--- src/rtl/uart_rx.sv ---
// -----------------------------------------------------------------------------
// uart_rx
// 8N1 serial receiver with a fixed integer number of clk cycles per bit.
// The asynchronous line is brought into the clk domain through two flops. A
// falling edge is qualified by a start-bit sample at its mid-period, and every
// following bit is sampled at its mid-period. Completed bytes are handed over
// through a one-entry valid/ready register. Framing and overrun events are
// reported as one-cycle pulses.
//
// Optional build macro:
//   UART_RX_MAJORITY_EN - every sample is the 2-of-3 majority of rx_s over the
//                         sample cycle and the two cycles before it. This
//                         requires clocks_per_bit >= 4. Output timing is the
//                         same as in the default build.
//
// Parameter:
//   clocks_per_bit - clk cycles per serial bit (>= 2, or >= 4 with majority)
//
// Ports:
//   clk         in   clock, all state updates on posedge
//   rst_n       in   asynchronous active-low reset
//   in_rx       in   serial line, asynchronous to clk, idle high
//   in_ready    in   consumer takes out_data this cycle
//   out_data    out  [7:0] received byte, stable while out_valid
//   out_valid   out  out_data holds an unconsumed byte
//   out_busy    out  receiver is in any state other than IDLE
//   out_error   out  one-cycle pulse when the stop bit is sampled 0
//   out_overrun out  one-cycle pulse when a byte completes while the output
//                    register is still full (the new byte is dropped)
// -----------------------------------------------------------------------------
module uart_rx #(
    parameter int clocks_per_bit = 4
) (
    input  logic       clk,
    input  logic       rst_n,
    input  logic       in_rx,
    input  logic       in_ready,
    output logic [7:0] out_data,
    output logic       out_valid,
    output logic       out_busy,
    output logic       out_error,
    output logic       out_overrun
);

    localparam int CW = (clocks_per_bit > 2) ? $clog2(clocks_per_bit) : 1;
    localparam logic [CW-1:0] CNT_FULL = CW'(clocks_per_bit - 1);
    localparam logic [CW-1:0] CNT_HALF = CW'(clocks_per_bit / 2 - 1);

    typedef enum logic [2:0] {
        ST_IDLE    = 3'd0,
        ST_START   = 3'd1,
        ST_DATA    = 3'd2,
        ST_STOP    = 3'd3,
        ST_RECOVER = 3'd4
    } state_t;

    logic [1:0]    sync_r;
    logic          rx_s;
    logic          sample_s;
    logic          tick_s;
    logic          counting_s;

    state_t        state_r;
    state_t        state_nxt_s;
    logic [CW-1:0] cnt_r;
    logic [CW-1:0] cnt_nxt_s;
    logic [2:0]    idx_r;
    logic [2:0]    idx_nxt_s;
    logic [7:0]    shift_r;
    logic [7:0]    shift_nxt_s;
    logic [7:0]    data_nxt_s;
    logic          valid_nxt_s;
    logic          busy_nxt_s;
    logic          error_nxt_s;
    logic          overrun_nxt_s;
    logic          deliver_s;

    // Two-flop synchroniser for the asynchronous serial line; idles high.
    always_ff @(posedge clk or negedge rst_n) begin
        if (!rst_n) begin
            sync_r <= 2'b11;
        end else begin
            sync_r <= {sync_r[0], in_rx};
        end
    end

    assign rx_s = sync_r[1];

`ifdef UART_RX_MAJORITY_EN
    // 2-of-3 vote used to reject single-cycle glitches on the line.
    function automatic logic maj3(input logic a, input logic b, input logic c);
        maj3 = (a & b) | (a & c) | (b & c);
    endfunction

    logic [1:0] hist_r;   // [0] = rx_s one cycle ago, [1] = two cycles ago

    // Short history of the synchronised line for the majority vote.
    always_ff @(posedge clk or negedge rst_n) begin
        if (!rst_n) begin
            hist_r <= 2'b11;
        end else begin
            hist_r <= {hist_r[0], rx_s};
        end
    end

    assign sample_s = maj3(rx_s, hist_r[0], hist_r[1]);
`else
    assign sample_s = rx_s;
`endif

    // The bit-period counter only runs while a frame is being received.
    assign counting_s = (state_r == ST_START) || (state_r == ST_DATA) ||
                        (state_r == ST_STOP);
    assign tick_s     = counting_s && (cnt_r == '0);

    // State register and datapath/output registers.
    always_ff @(posedge clk or negedge rst_n) begin
        if (!rst_n) begin
            state_r     <= ST_IDLE;
            cnt_r       <= '0;
            idx_r       <= 3'd0;
            shift_r     <= 8'h00;
            out_data    <= 8'h00;
            out_valid   <= 1'b0;
            out_busy    <= 1'b0;
            out_error   <= 1'b0;
            out_overrun <= 1'b0;
        end else begin
            state_r     <= state_nxt_s;
            cnt_r       <= cnt_nxt_s;
            idx_r       <= idx_nxt_s;
            shift_r     <= shift_nxt_s;
            out_data    <= data_nxt_s;
            out_valid   <= valid_nxt_s;
            out_busy    <= busy_nxt_s;
            out_error   <= error_nxt_s;
            out_overrun <= overrun_nxt_s;
        end
    end

    // Next-state, counter, shift and delivery logic.
    always_comb begin
        state_nxt_s   = state_r;
        cnt_nxt_s     = cnt_r;
        idx_nxt_s     = idx_r;
        shift_nxt_s   = shift_r;
        data_nxt_s    = out_data;
        valid_nxt_s   = out_valid;
        error_nxt_s   = 1'b0;
        overrun_nxt_s = 1'b0;
        deliver_s     = 1'b0;

        if (counting_s) begin
            cnt_nxt_s = tick_s ? CNT_FULL : (cnt_r - CW'(1));
        end else begin
            cnt_nxt_s = cnt_r;
        end

        case (state_r)
            ST_IDLE: begin
                if (!rx_s) begin
                    // First sample lands half a bit in, at the start-bit centre.
                    state_nxt_s = ST_START;
                    cnt_nxt_s   = CNT_HALF;
                end else begin
                    state_nxt_s = ST_IDLE;
                end
            end
            ST_START: begin
                if (tick_s) begin
                    if (!sample_s) begin
                        state_nxt_s = ST_DATA;
                        idx_nxt_s   = 3'd0;
                    end else begin
                        // Line was high again at mid-bit: glitch, not a frame.
                        state_nxt_s = ST_IDLE;
                    end
                end else begin
                    state_nxt_s = ST_START;
                end
            end
            ST_DATA: begin
                if (tick_s) begin
                    shift_nxt_s = {sample_s, shift_r[7:1]};
                    idx_nxt_s   = idx_r + 3'd1;
                    if (idx_r == 3'd7) begin
                        state_nxt_s = ST_STOP;
                    end else begin
                        state_nxt_s = ST_DATA;
                    end
                end else begin
                    state_nxt_s = ST_DATA;
                end
            end
            ST_STOP: begin
                if (tick_s) begin
                    if (sample_s) begin
                        // Leaving at the stop mid-point allows back-to-back frames.
                        deliver_s   = 1'b1;
                        state_nxt_s = ST_IDLE;
                    end else begin
                        error_nxt_s = 1'b1;
                        state_nxt_s = ST_RECOVER;
                    end
                end else begin
                    state_nxt_s = ST_STOP;
                end
            end
            ST_RECOVER: begin
                // Hold off until a break / stuck-low line releases.
                if (rx_s) begin
                    state_nxt_s = ST_IDLE;
                end else begin
                    state_nxt_s = ST_RECOVER;
                end
            end
            default: begin
                state_nxt_s = ST_IDLE;
            end
        endcase

        // A slot is free if empty or being drained in this same cycle.
        if (deliver_s) begin
            if (!out_valid || in_ready) begin
                data_nxt_s  = shift_r;
                valid_nxt_s = 1'b1;
            end else begin
                overrun_nxt_s = 1'b1;
            end
        end else if (out_valid && in_ready) begin
            valid_nxt_s = 1'b0;
        end else begin
            valid_nxt_s = out_valid;
        end

        busy_nxt_s = (state_nxt_s != ST_IDLE);
    end

endmodule

--- config.mk ---
export PLATFORM = asap7
export DESIGN_NAME = uart_rx
export DESIGN_NICKNAME = d
export VERILOG_FILES = /design/src/rtl/uart_rx.sv
export SDC_FILE = /design/constraint.sdc
export NUM_CORES = 1
export LEC_CHECK = 0
export ABC_AREA = 1
export BUFFER_PORTS_ARGS = -buffer_cell BUFx2_ASAP7_75t_R
export CORE_MARGIN = 1
export CORE_UTILIZATION = 59
export CORNER = TC
export CTS_CLUSTER_SIZE = 40
export DETAILED_ROUTE_END_ITERATION = 7
export MAX_ROUTING_LAYER = M5
export PLACE_DENSITY_LB_ADDON = 0.1
export SLEW_MARGIN = 10
export SYNTH_ARGS = -nofsm -noshare
export SYNTH_HDL_FRONTEND = slang
export SYNTH_SLANG_ARGS = --single-unit
export TNS_END_PERCENT = 10
--- constraint.sdc ---
# times in ps, capacitances in fF
create_clock -name clk -period 280 [get_ports clk]
set_clock_uncertainty 10 [all_clocks]
set_input_delay 14 -clock clk [delete_from_list [all_inputs] [get_ports clk]]
set_output_delay 14 -clock clk [all_outputs]
set_load 10 [all_outputs]
* Word level (Yosys, flattened, before mapping)
Cells that the tools add are included.
** Cells by class
- Add/sub/neg operators :: 2
- Equal/unequal tests :: 9
- Muxes and demuxes :: 27
- Reductions and logical operators :: 15
** Operators with widths (count)
- two-way mux 3 bit :: 7
- one-hot mux 3 bit (5 select lines) :: 1
- two-way mux 1 bit :: 13
- two-way mux 2 bit :: 5
- == test 3 x 2 -> 1 bit, second input constant :: 2
- == test 3 bit, second input constant :: 2
- inequality test 2 bit, second input constant :: 3
- one-hot mux 3 bit (2 select lines) :: 1
- AND reduction 2 bit :: 3
- AND reduction 4 bit :: 1
- nonzero test 2 bit :: 2
- adder 3 x 1 -> 3 bit, second input constant :: 1
- == test 3 x 1 -> 1 bit, second input constant :: 1
- logical NOT 3 bit :: 1
- logical OR 1 bit :: 3
- nonzero test 3 bit :: 1
- logical AND 1 bit :: 2
- logical NOT 2 bit :: 1
- inequality test 2 x 1 -> 1 bit, second input constant :: 1
- subtractor 2 x 1 -> 2 bit, second input constant :: 1
- logical NOT 1 bit :: 1
** Storage, ports and cells
- Register bits after elaboration :: 30
- Input bits :: 4
- Output and inout port bits :: 12

* Depth between registers and ports, before layout
Gate-level depths: netlist of run 1.
- Word-level depth :: 8
- Mapped depth :: 7

* Worst setup path after synthesis of run 1
No wires, ideal clock.
- Path kind :: reg-to-reg
- Start point :: register state_r[0]
- End point :: register out_data[0]
- Arrival :: 228.8 ps
- Slack :: 15.9 ps
- Cell stages (with the launch flop) :: 7
- Buffers on the path :: 0
- Clock period less this slack :: 264.1 ps
- Cell sequence :: DFFASRHQNx1 -> INVx1 -> NAND2x1 -> AOI21x1 -> NAND2x2 -> OAI21x1 -> NAND2x1
** Between the ends
- Longest elaborated chain between the ends :: 7
- Elaborated cells on any way between the ends :: 9
** Ends and longest elaborated chain
- from (decl) :: RTL line 63 : state_t state_r;
- from (signal assigned) :: RTL line 129 : state_r <= state_nxt_s;
- == test 3 x 1 -> 1 bit / == test 3 x 2 -> 1 bit (equally long branches) :: RTL line 112 : assign counting_s = (state_r == ST_START) || (state_r == ST_DATA) ||
- logical OR 1 bit (2 in series) :: RTL line 112
- logical AND 1 bit :: RTL line 114 : assign tick_s = counting_s && (cnt_r == '0);
- two-way mux 1 bit :: RTL line 196 : if (tick_s) begin
- two-way mux 1 bit (*) :: RTL line 159 : case (state_r)
- AND reduction 2 bit (no source line) (*)
- to (signal assigned) :: RTL line 133 : out_data <= data_nxt_s;
- to (decl) :: RTL line 38 : output logic [7:0] out_data,
Every way passes the cells marked *; elsewhere a longest branch is shown, timed or not.
A chain may end at the register's enable or synchronous reset.

* Worst setup path in the final report of run 1
- Start point :: register state_r[2]
- End point :: register out_data[1]
The elaborated chain is that of the path after synthesis.

==> results of run 1 <==
## registers in the layout (all words and copies together) (netlist names)
signal / flops
out_busy: 1
idx_r: 3
state_r: 3
shift_r: 8
out_data: 8
sync_r: 2
out_overrun: 1
out_error: 1
cnt_r: 2
out_valid: 1
## synthesized netlist by cell type (all sizes together)
library cell and instances:
INV 31, NAND2 21, OR3 1, NOR2 21, DFFASRHQN 30, XNOR2 1, NOR3 2, NAND3 12
BUF 2, AND2 4, AO21 10, TIEHI 1, AOI21 6, AOI22 1, AND4 1, OAI21 11
## logic make-up (layout without fill, tap and decap cells)
kind of cell / after synthesis / count (layout)
AOI/OAI and AO/OA: 28 / 28
xor gates and xnor gates: 1 / 1
buffers and inverters: 33 / 63
DFF: 30 / 30
other: 1 / 30
and+or+nand+nor: 62 / 62
## power by group through the flow
stage          combinational [W]  sequential, W  clock [W]
2_1_floorplan           0.000182       0.000162          0
3_3_place_gp            0.000211       0.000161          0
3_5_place_dp            0.000212       0.000163          0
4_1_cts                 0.000215       0.000159  0.0000694
5_1_grt                 0.000224       0.000161  0.0000725
6_report                0.000214       0.000159  0.0000681
## layout make-up
cell class / instances / area share
clock buffers: 6 / 0.0194
inverters: 31 / 0.0508
multi-input cells: 91 / 0.356
flip-flops and latches: 30 / 0.409
well taps: 44 / 0.0461
tie cells: 30 / 0.0471
repair buffers: 26 / 0.0718
## stage by stage
stage	total power (W)	hold slack, ps	util
floorplan	0.000344	-22.7	-
global placement	0.000372	9.58	0.724
detailed placement	0.000375	9.48	0.724
CTS	0.000444	1.80	0.755
global route	0.000458	2.47	0.755
finish	0.000442	2.87	0.755
## worst min-delay path: stages
cell	delay, ps
BUFx2	14
NOR2x1	11
INVx2	25
NAND2x1	13
## repair_timing
action,CTS,global route
setup buffers,0,0
hold buffers,8,0
endpoints found under the hold margin,31,0
gates resized for setup,0,0
## per-layer routing
layer	track usage	part of all wire	up-vias
M4	0.0246	0.081	17
M2	0.151	0.40	779
M6	-	0	0
M7	-	0	-
M1	-	-	564
M3	0.123	0.48	54
M5	0.0316	0.033	0
## worst max path at each step
stage | start | endpoint | cells past startpoint
2_1_floorplan | state_r[0] | out_data[0] | 6
3_3_place_gp | state_r[2] | idx_r[1] | 6
3_5_place_dp | state_r[2] | idx_r[1] | 6
4_1_cts | state_r[2] | out_data[1] | 6
5_1_grt | state_r[2] | idx_r[1] | 6
6_report | state_r[2] | out_data[1] | 6
==> metrics.csv, run 1 <==
stage;metric;value;unit
timing;tightest_slew;121;ps
critical_path;crit_chain;INVx2, AOI21x1, NAND2x1, NOR2x2, NAND3x1, NAND2x1;
place;placed_area;26.7;um2
timing;hold_viol;0;
critical_path;critPathBufInv;1;
power_and_ir_drop;combPwrFrac;0.485;
run_status;outcome;finished clean;
clock_network;cts_buffers;5;
detailed_routing;viasPerCell;5.48;
critical_path;rr_endpoint;out_data[1];
power_and_ir_drop;sw_frac_of_total;0.474;
logic_synthesis;ys_seq_area_frac;0.494;
finish;layout.area.seq;11.4;um2
floorplan;fp.dieW;8.25;um
clock_network;clkLatencyLatePin;49;ps
critical_path;arrival;288;ps
timing;setup_viol;0;
logic_synthesis;syn_avg_cell_area;0.149;um2
logic_synthesis;synth_seq_cells;30;
power_and_ir_drop;p_int;0.000232;W
global_route;grt_pass1_vias;1316;
timing;period_share;0.955;
logic_synthesis;synth_adder_area_share;0;
floorplan;die-area;68.0;um2
clock_network;cts_tree;built;
clock_network;clockRootBuffer;BUFx2;
logic_synthesis;synth-compound-area-share;0.130;
floorplan;core_area;36.9;um2
detailed_routing;drc;0;
finish;antenna_cells;0;
place;portBuffers;15;
logic_synthesis;synthCells;155;
detailed_routing;dr.pass1.iters;4;
place;dp_cells;244;
floorplan;start_util;0.625;
finish;drive_above_1_share;0.210;
finish;postLayoutCellArea;27.8;um2
logic_synthesis;synth_area;23.0;um2
critical_path;worst_path_largest_cell_delay;91;ps
place;place_congestion;0.512;
clock_network;cts_sinks;30;
power_and_ir_drop;p_seq_frac;0.361;
global_route;track_usage;0.0872;
min_path;min_delay_path_depth;4;
power_and_ir_drop;power.switching;0.000209;W
min_path;whs_endpoint;out_valid;
global_route;grt_pass1_wl;563;um
power_and_ir_drop;clock_power_share;0.154;
timing;slew_headroom;0.621;
global_route;grt_max_degree;29;
critical_path;critPathKind;reg -> reg;
critical_path;r2r_cells;6;
logic_synthesis;synth_area_leader_cell;DFFASRHQNx1;
critical_path;r2r_start;state_r[2];
timing;setup_ws;12.6;ps
clock_network;ctsHtreeMaxLevel;2;
critical_path;worst_path_max_delay_cell;DFFASRHQNx1;
logic_synthesis;ys_top_cells_by_area;DFFASRHQNx1 49%, NAND3x1 8.4%, NOR2x1 7.2%;
finish;nNetsFinal;219;
place;place_ws;12.0;ps
logic_synthesis;synth_comb_area_leader;simple AND/OR/NAND/NOR gates;
job;cap_violations;0;
min_path;holdCritPathClass;in -> reg;
critical_path;end_kind;flip-flop;
critical_path;crit_fanout;8;
timing;rsz0062_at_grt;no;
timing;slew_violations;0;
logic_synthesis;synth_top_area_share;0.494;
global_route;overflow;0;
logic_synthesis;synthXorXnorAreaFrac;0.00696;
detailed_routing;wirelength;335;um
power_and_ir_drop;ir_drop;5.43;mV
logic_synthesis;ys_types;20;
finish;multi_input_comb_area;9.91;um2
critical_path;ff2ff_setup_slack;13;ps
detailed_routing;drtIter0Drc;15;
critical_path;path_common_cell;NAND2x1;
place;hpwl;248;um
detailed_routing;routed-wl-m3;162;um
floorplan;dieHeight;8.25;um
logic_synthesis;yosys_warnings;1;
power_and_ir_drop;p_leak;17.6;nW
floorplan;rows;22;
detailed_routing;wl_m4;27;um
floorplan;num_io_pins;16;
finish;instances_no_fill;258;
timing;fmax;3740;MHz
detailed_routing;m2_length;134;um
logic_synthesis;yosys.area_share.simple;0.293;
finish;n_fill_cell;189;
finish;area_growth;20.8;%
clock_network;clock_path_buffers;2;
critical_path;worstPathRequired;301;ps
critical_path;startpoint_type;flip-flop;
clock_network;cts.clk_slew.worst_paths;25;ps
timing;min_period;267;ps
power_and_ir_drop;p_per_area;15900;nW/um2
min_path;hold_start;in_ready;
critical_path;cp_top_family;flip-flops;
timing;tns;0;ps
detailed_routing;wl_per_cell;1.30;um
detailed_routing;vias;1414;
finish;final_cell_mix;30 x DFFASRHQNx1, 30 x TIEHIx1, 28 x INVx1, 28 x BUFx2, 19 x NOR2x1;
detailed_routing;ant_nets;0;
(Power assumes the default switching activity.)
==> run 2: changes to the inputs <==
CORE_ASPECT_RATIO = 1.75   (was default)
CORE_UTILIZATION = 40   (was 59)
clock period = 229 ps   (was 280 ps; I/O delays follow)
==> metrics.csv, run 2 (synthesized netlist as in run 1, its figures left out) <==
stage;metric;value;unit;change
critical_path;cp.depth;6;;unchanged
timing;period_share;1.01;;+0.0593
run_status;outcome;complete, but fails checks;;
critical_path;critPathBufInv;1;;unchanged
clock_network;clockRootBuffer;BUFx2;;
place;hpwl;314;um;+27%
finish;layout.area.seq;11.4;um2;unchanged
min_path;holdCritPathClass;in -> async;;
timing;slew_headroom;0.795;;+0.174
finish;nNetsFinal;241;;+10%
detailed_routing;wl_per_cell;1.24;um;-4.8%
floorplan;core_area;55.1;um2;+49%
critical_path;crit_fanout;8;;unchanged
power_and_ir_drop;p_per_area;20300;nW/um2;+28%
finish;drive_above_1_share;0.303;;+0.0922
place;dp_cells;287;;+18%
global_route;grt_pass1_vias;1570;;+19%
clock_network;ctsHtreeMaxLevel;2;;unchanged
detailed_routing;ant_nets;0;;unchanged
finish;area_growth;35.4;%;
finish;fin_util;0.566;;-0.188
critical_path;worstPathRequired;252;ps;-49 ps
timing;slew_violations;0;;unchanged
finish;final_cell_mix;30 x BUFx2, 30 x DFFASRHQNx1, 30 x TIEHIx1;;
floorplan;rows;36;;+64%
global_route;grt_pass1_wl;650;um;+15%
power_and_ir_drop;combPwrFrac;0.526;;+0.041
detailed_routing;wirelength;383;um;+14%
critical_path;startpoint_type;flip-flop;;
floorplan;num_io_pins;16;;unchanged
global_route;track_usage;0.0711;;-0.0161
critical_path;r2r_cells;6;;unchanged
timing;rsz0062_at_grt;yes;;
detailed_routing;dr.pass1.iters;2;;-2
timing;hold_viol;0;;unchanged
power_and_ir_drop;ir_drop;7.87;mV;+45%
critical_path;r2r_start;state_r[1];;
run_status;violations;setup timing;;
critical_path;cp-startpoint;state_r[1];;
finish;n_fill_cell;304;;+61%
power_and_ir_drop;p_leak;21.7;nW;+24%
detailed_routing;drc;0;;unchanged
critical_path;cp-endpoint;out_data[0];;
power_and_ir_drop;power.switching;0.000281;W;+34%
place;placed_area;29.0;um2;+8.5%
clock_network;clock_path_buffers;2;;unchanged
timing;fmax;4310;MHz;+15%
floorplan;die-area;93.1;um2;+37%
global_route;overflow;0;;unchanged
critical_path;path_common_cell;NAND2x1;;
critical_path;arrival;255;ps;-33 ps
finish;postLayoutCellArea;31.2;um2;+12%
critical_path;ff2ff_setup_slack;-3;ps;-16 ps
timing;tightest_slew;65.7;ps;-55.6 ps
power_and_ir_drop;clock_power_share;0.176;;+0.022
power_and_ir_drop;sw_frac_of_total;0.444;;-0.0305
timing;tns;-12.5;ps;-12.5 ps
floorplan;start_util;0.418;;-0.207
timing;setup_ws;-3.26;ps;-15.9 ps
timing;min_period;232;ps;-35.1 ps
detailed_routing;viasPerCell;4.73;;-14%
critical_path;end_kind;flip-flop;;
critical_path;cp_top_family;simple AND/OR/NAND/NOR gates;;
global_route;grt_max_degree;17;;-41%
job;cap_violations;0;;unchanged
place;place_congestion;0.550;;+7.4%
floorplan;fp.dieW;7.74;um;-6.2%
detailed_routing;drtIter0Drc;11;;-4
critical_path;crit_chain;BUFx3, AOI21x1, NAND2x1, NOR2x2, NAND3x1, NAND2x1;;
power_and_ir_drop;finalPower;0.000633;W;+43%
critical_path;rr_endpoint;out_data[0];;
power_and_ir_drop;p_seq_frac;0.298;;-0.063
detailed_routing;vias;1467;;+3.7%
clock_network;cts_sinks;30;;unchanged
critical_path;worst_path_max_delay_cell;DFFASRHQNx1;;
critical_path;worst_path_largest_cell_delay;73;ps;-18 ps
clock_network;cts_tree;built;;
floorplan;dieHeight;12.0;um;+46%
clock_network;cts.clk_slew.worst_paths;29;ps;+4 ps
finish;multi_input_comb_area;10.1;um2;+1.9%
place;portBuffers;15;;unchanged
power_and_ir_drop;p_int;0.000352;W;+52%
timing;setup_viol;12;;+12
finish;top_regs;out_data (8), shift_r (8);;
clock_network;clkLatencyLatePin;50;ps;about the same
finish;antenna_cells;0;;unchanged
critical_path;critPathKind;reg -> reg;;
clock_network;cts_buffers;5;;unchanged
finish;instances_no_fill;310;;+20%
## run 2: changes by cell type in the layout (fill, tap and decap cells not counted), sizes merged
cell and delta:
BUF +24
## run 2: how the worst min path moves through the flow
stage	startpoint	end	slack, ps	cells past startpoint
global placement	in_rx	sync_r[0]	7	1
global route	rst_n	out_overrun	9	5
finish	rst_n	out_overrun	10	5
floorplan	rst_n	sync_r[0]	-25	0
CTS	rst_n	out_overrun	9	5
detailed placement	in_rx	sync_r[0]	7	1
## run 2: area by class of cell
type	instances	share of cell area
tie cells	30	0.0421
repair buffers	48	0.129
flip-flops and latches	30	0.364
clock buffers	8	0.0262
well taps	72	0.0673
inverters	31	0.0472
multi-input cells	91	0.324
## run 2: repair_timing
action,CTS,global route
resized for setup,2,3
hold endpoints to repair,21,0
hold buffers,9,0
cloned,0,0
setup buffers,0,6
pin swaps,2,11
endpoints found under the setup margin,18,21
## run 2: power by group through the flow
stage | logic (W) | clock network [W] | registers, W
CTS | 0.000324 | 0.000114 | 0.000189
detailed placement | 0.000314 | 0 | 0.000193
global placement | 0.000310 | 0 | 0.000192
finish | 0.000333 | 0.000112 | 0.000189
floorplan | 0.000224 | 0 | 0.000198
global route | 0.000347 | 0.000119 | 0.000191
## run 2: worst register-to-register path: stages, from the launching register on
cell,delay [ps]
DFFASRHQNx1,73
BUFx3,30
AOI21x1,16
NAND2x1,18
NOR2x2,35
NAND3x1,18
NAND2x1,15
## run 2: stage by stage
step	worst slack (ps)	hold WS, ps
floorplan	-26.6	-25.2
global placement	-2.57	6.99
detailed placement	-6.82	6.99
CTS	-4.48	9.27
global route	-12.3	8.51
finish	-3.26	10.1
## run 2: metal layers
metal | up-vias | global-route usage | routed length (um)
M1 | 609 | - | -
M2 | 804 | 0.0850 | 120
M3 | 40 | 0.137 | 233
M4 | 14 | 0.0149 | 16
M5 | 0 | 0.0223 | 12
M6 | 0 | - | 0
M7 | - | - | 0
==> run 3: changes to the inputs <==
clock period = 266 ps   (was 229 ps; I/O delays follow)
==> metrics.csv, run 3 (synthesized netlist as in run 1, its figures left out) <==
stage;metric;value;unit;change
run_status;outcome;finished clean;;
finish;postLayoutCellArea;29.7;um2;-4.7%
critical_path;worst_path_largest_cell_delay;91;ps;+18 ps
timing;fmax;3870;MHz;-10%
timing;rsz0062_at_grt;yes;;
finish;multi_input_comb_area;9.97;um2;-1.3%
critical_path;startpoint_type;flip-flop;;
clock_network;clockRootBuffer;BUFx2;;
timing;period_share;0.972;;-0.0427
timing;tns;0;ps;+12.5 ps
critical_path;arrival;293;ps;+38 ps
finish;top_regs;out_data (8), shift_r (8);;
finish;layout.area.seq;11.4;um2;unchanged
finish;drive_above_1_share;0.253;;-0.0492
detailed_routing;wirelength;373;um;-2.6%
critical_path;critPathKind;reg -> reg;;
job;cap_violations;0;;unchanged
clock_network;cts_sinks;30;;unchanged
min_path;holdCritPathClass;in -> async;;
global_route;grt_pass1_wl;650;um;unchanged
critical_path;end_kind;flip-flop;;
global_route;track_usage;0.0696;;-0.00153
clock_network;cts_buffers;5;;unchanged
global_route;grt_pass1_vias;1472;;-6.2%
clock_network;clock_path_buffers;2;;unchanged
finish;n_fill_cell;305;;+0.33%
power_and_ir_drop;p_per_area;16900;nW/um2;-17%
detailed_routing;drc;0;;unchanged
critical_path;r2r_cells;6;;unchanged
power_and_ir_drop;p_leak;19.3;nW;-11%
detailed_routing;vias;1410;;-3.9%
global_route;grt_max_degree;29;;+12
finish;final_cell_mix;31 x BUFx2, 30 x DFFASRHQNx1, 30 x TIEHIx1;;
place;portBuffers;15;;unchanged
timing;setup_viol;0;;-12
place;place_congestion;0.518;;-5.9%
floorplan;die-area;93.1;um2;unchanged
timing;slew_violations;0;;unchanged
clock_network;ctsHtreeMaxLevel;2;;unchanged
critical_path;rr_endpoint;shift_r[2];;
detailed_routing;ant_nets;0;;unchanged
finish;fin_util;0.540;;-0.0265
critical_path;worstPathRequired;301;ps;+49 ps
detailed_routing;dr.pass1.iters;3;;+1
floorplan;core_area;55.1;um2;unchanged
power_and_ir_drop;ir_drop;6.04;mV;-23%
detailed_routing;drtIter0Drc;8;;-3
finish;final_common_cell;BUFx2;;
finish;area_growth;29.1;%;
critical_path;r2r_start;state_r[2];;
floorplan;dieHeight;12.0;um;unchanged
timing;min_period;258;ps;+26.2 ps
global_route;overflow;0;;unchanged
floorplan;rows;36;;unchanged
clock_network;clkLatencyLatePin;50;ps;about the same
finish;nNetsFinal;228;;-5.4%
detailed_routing;viasPerCell;4.75;;+0.32%
floorplan;fp.dieW;7.74;um;unchanged
timing;hold_viol;0;;unchanged
critical_path;crit_fanout;16;;+8
timing;tightest_slew;122;ps;+56.5 ps
critical_path;path_common_cell;NAND2x2;;
timing;holdWs;3.23;ps;-6.90 ps
critical_path;ff2ff_setup_slack;8;ps;+11 ps
clock_network;cts.clk_slew.worst_paths;29;ps;about the same
critical_path;worst_path_max_delay_cell;DFFASRHQNx1;;
clock_network;cts_tree;built;;
place;hpwl;293;um;-6.8%
floorplan;num_io_pins;16;;unchanged
finish;antenna_cells;0;;unchanged
floorplan;start_util;0.418;;unchanged
critical_path;crit_chain;NAND2x2, NOR2x2, NAND2x2, BUFx6f, NOR2x1, AO21x1;;
place;placed_area;28.0;um2;-3.5%
detailed_routing;wl_per_cell;1.26;um;+1.7%
timing;slew_headroom;0.618;;-0.177
[run 3: cell count changes in the layout (fill, tap and decap cells not counted), sizes merged]
cell,before,now
BUF,56,43
[run 3: worst max-delay path by stage]
stage / from / to / cells after the start
global route: state_r[2] / out_data[1] / 6
finish: state_r[2] / shift_r[2] / 6
floorplan: state_r[0] / out_data[0] / 6
global placement: state_r[2] / idx_r[1] / 6
CTS: state_r[2] / out_data[2] / 5
detailed placement: state_r[2] / idx_r[1] / 6
[run 3: per-layer routing]
layer / up-vias / GRT usage / wire [um]
M7: - / - / 0
M5: 0 / 0.0172 / 11
M6: 0 / - / 0
M3: 27 / 0.132 / 229
M1: 584 / - / -
M4: 15 / 0.0149 / 14
M2: 784 / 0.0902 / 118
[run 3: final cells by class]
type	count	area share
clock buffer	8	0.0275
timing repair buffer	35	0.0926
inverter	31	0.0475
tap	72	0.0706
tie	30	0.0441
multi-input combinational	91	0.335
sequential	30	0.382
[run 3: critical path: cells and delay by family, from the launching register on]
| kind | cells | cell delay [ps] |
|---|---|---|
| AND/OR/NAND/NOR | 4 | 95 |
| buffers and inverters | 1 | 31 |
| AO/OA/AOI/OAI | 1 | 24 |
| flip-flops | 1 | 91 |
[run 3: metrics by stage]
| stage | cells | setup slack, ps | total power [W] |
|---|---|---|---|
| 3_5_place_dp | 277 | 7.64 | 0.000408 |
| 3_3_place_gp | 277 | 10.9 | 0.000405 |
| 2_1_floorplan | 184 | 1.89 | 0.000362 |
| 5_1_grt | 297 | -0.340 | 0.000524 |
| 4_1_cts | 294 | 5.74 | 0.000506 |
| 6_report | 297 | 7.57 | 0.000504 |
[run 3: timing repair]
| action | in CTS | in global routing |
|---|---|---|
| resized for setup | 0 | 1 |
| hold buffers | 9 | 1 |
| endpoints found under the hold margin | 31 | 1 |
| setup endpoints to repair | 0 | 8 |
| setup buffers | 0 | 2 |
[run 3: power by group]
group	switching [W]	internal [W]	leakage, nW	total, W
clock network	0.0000447	0.0000509	0.955	0.0000956
logic	0.000161	0.0000819	13.8	0.000243
registers	0.0000238	0.000142	4.55	0.000165
total	0.000229	0.000274	19.3	0.000504
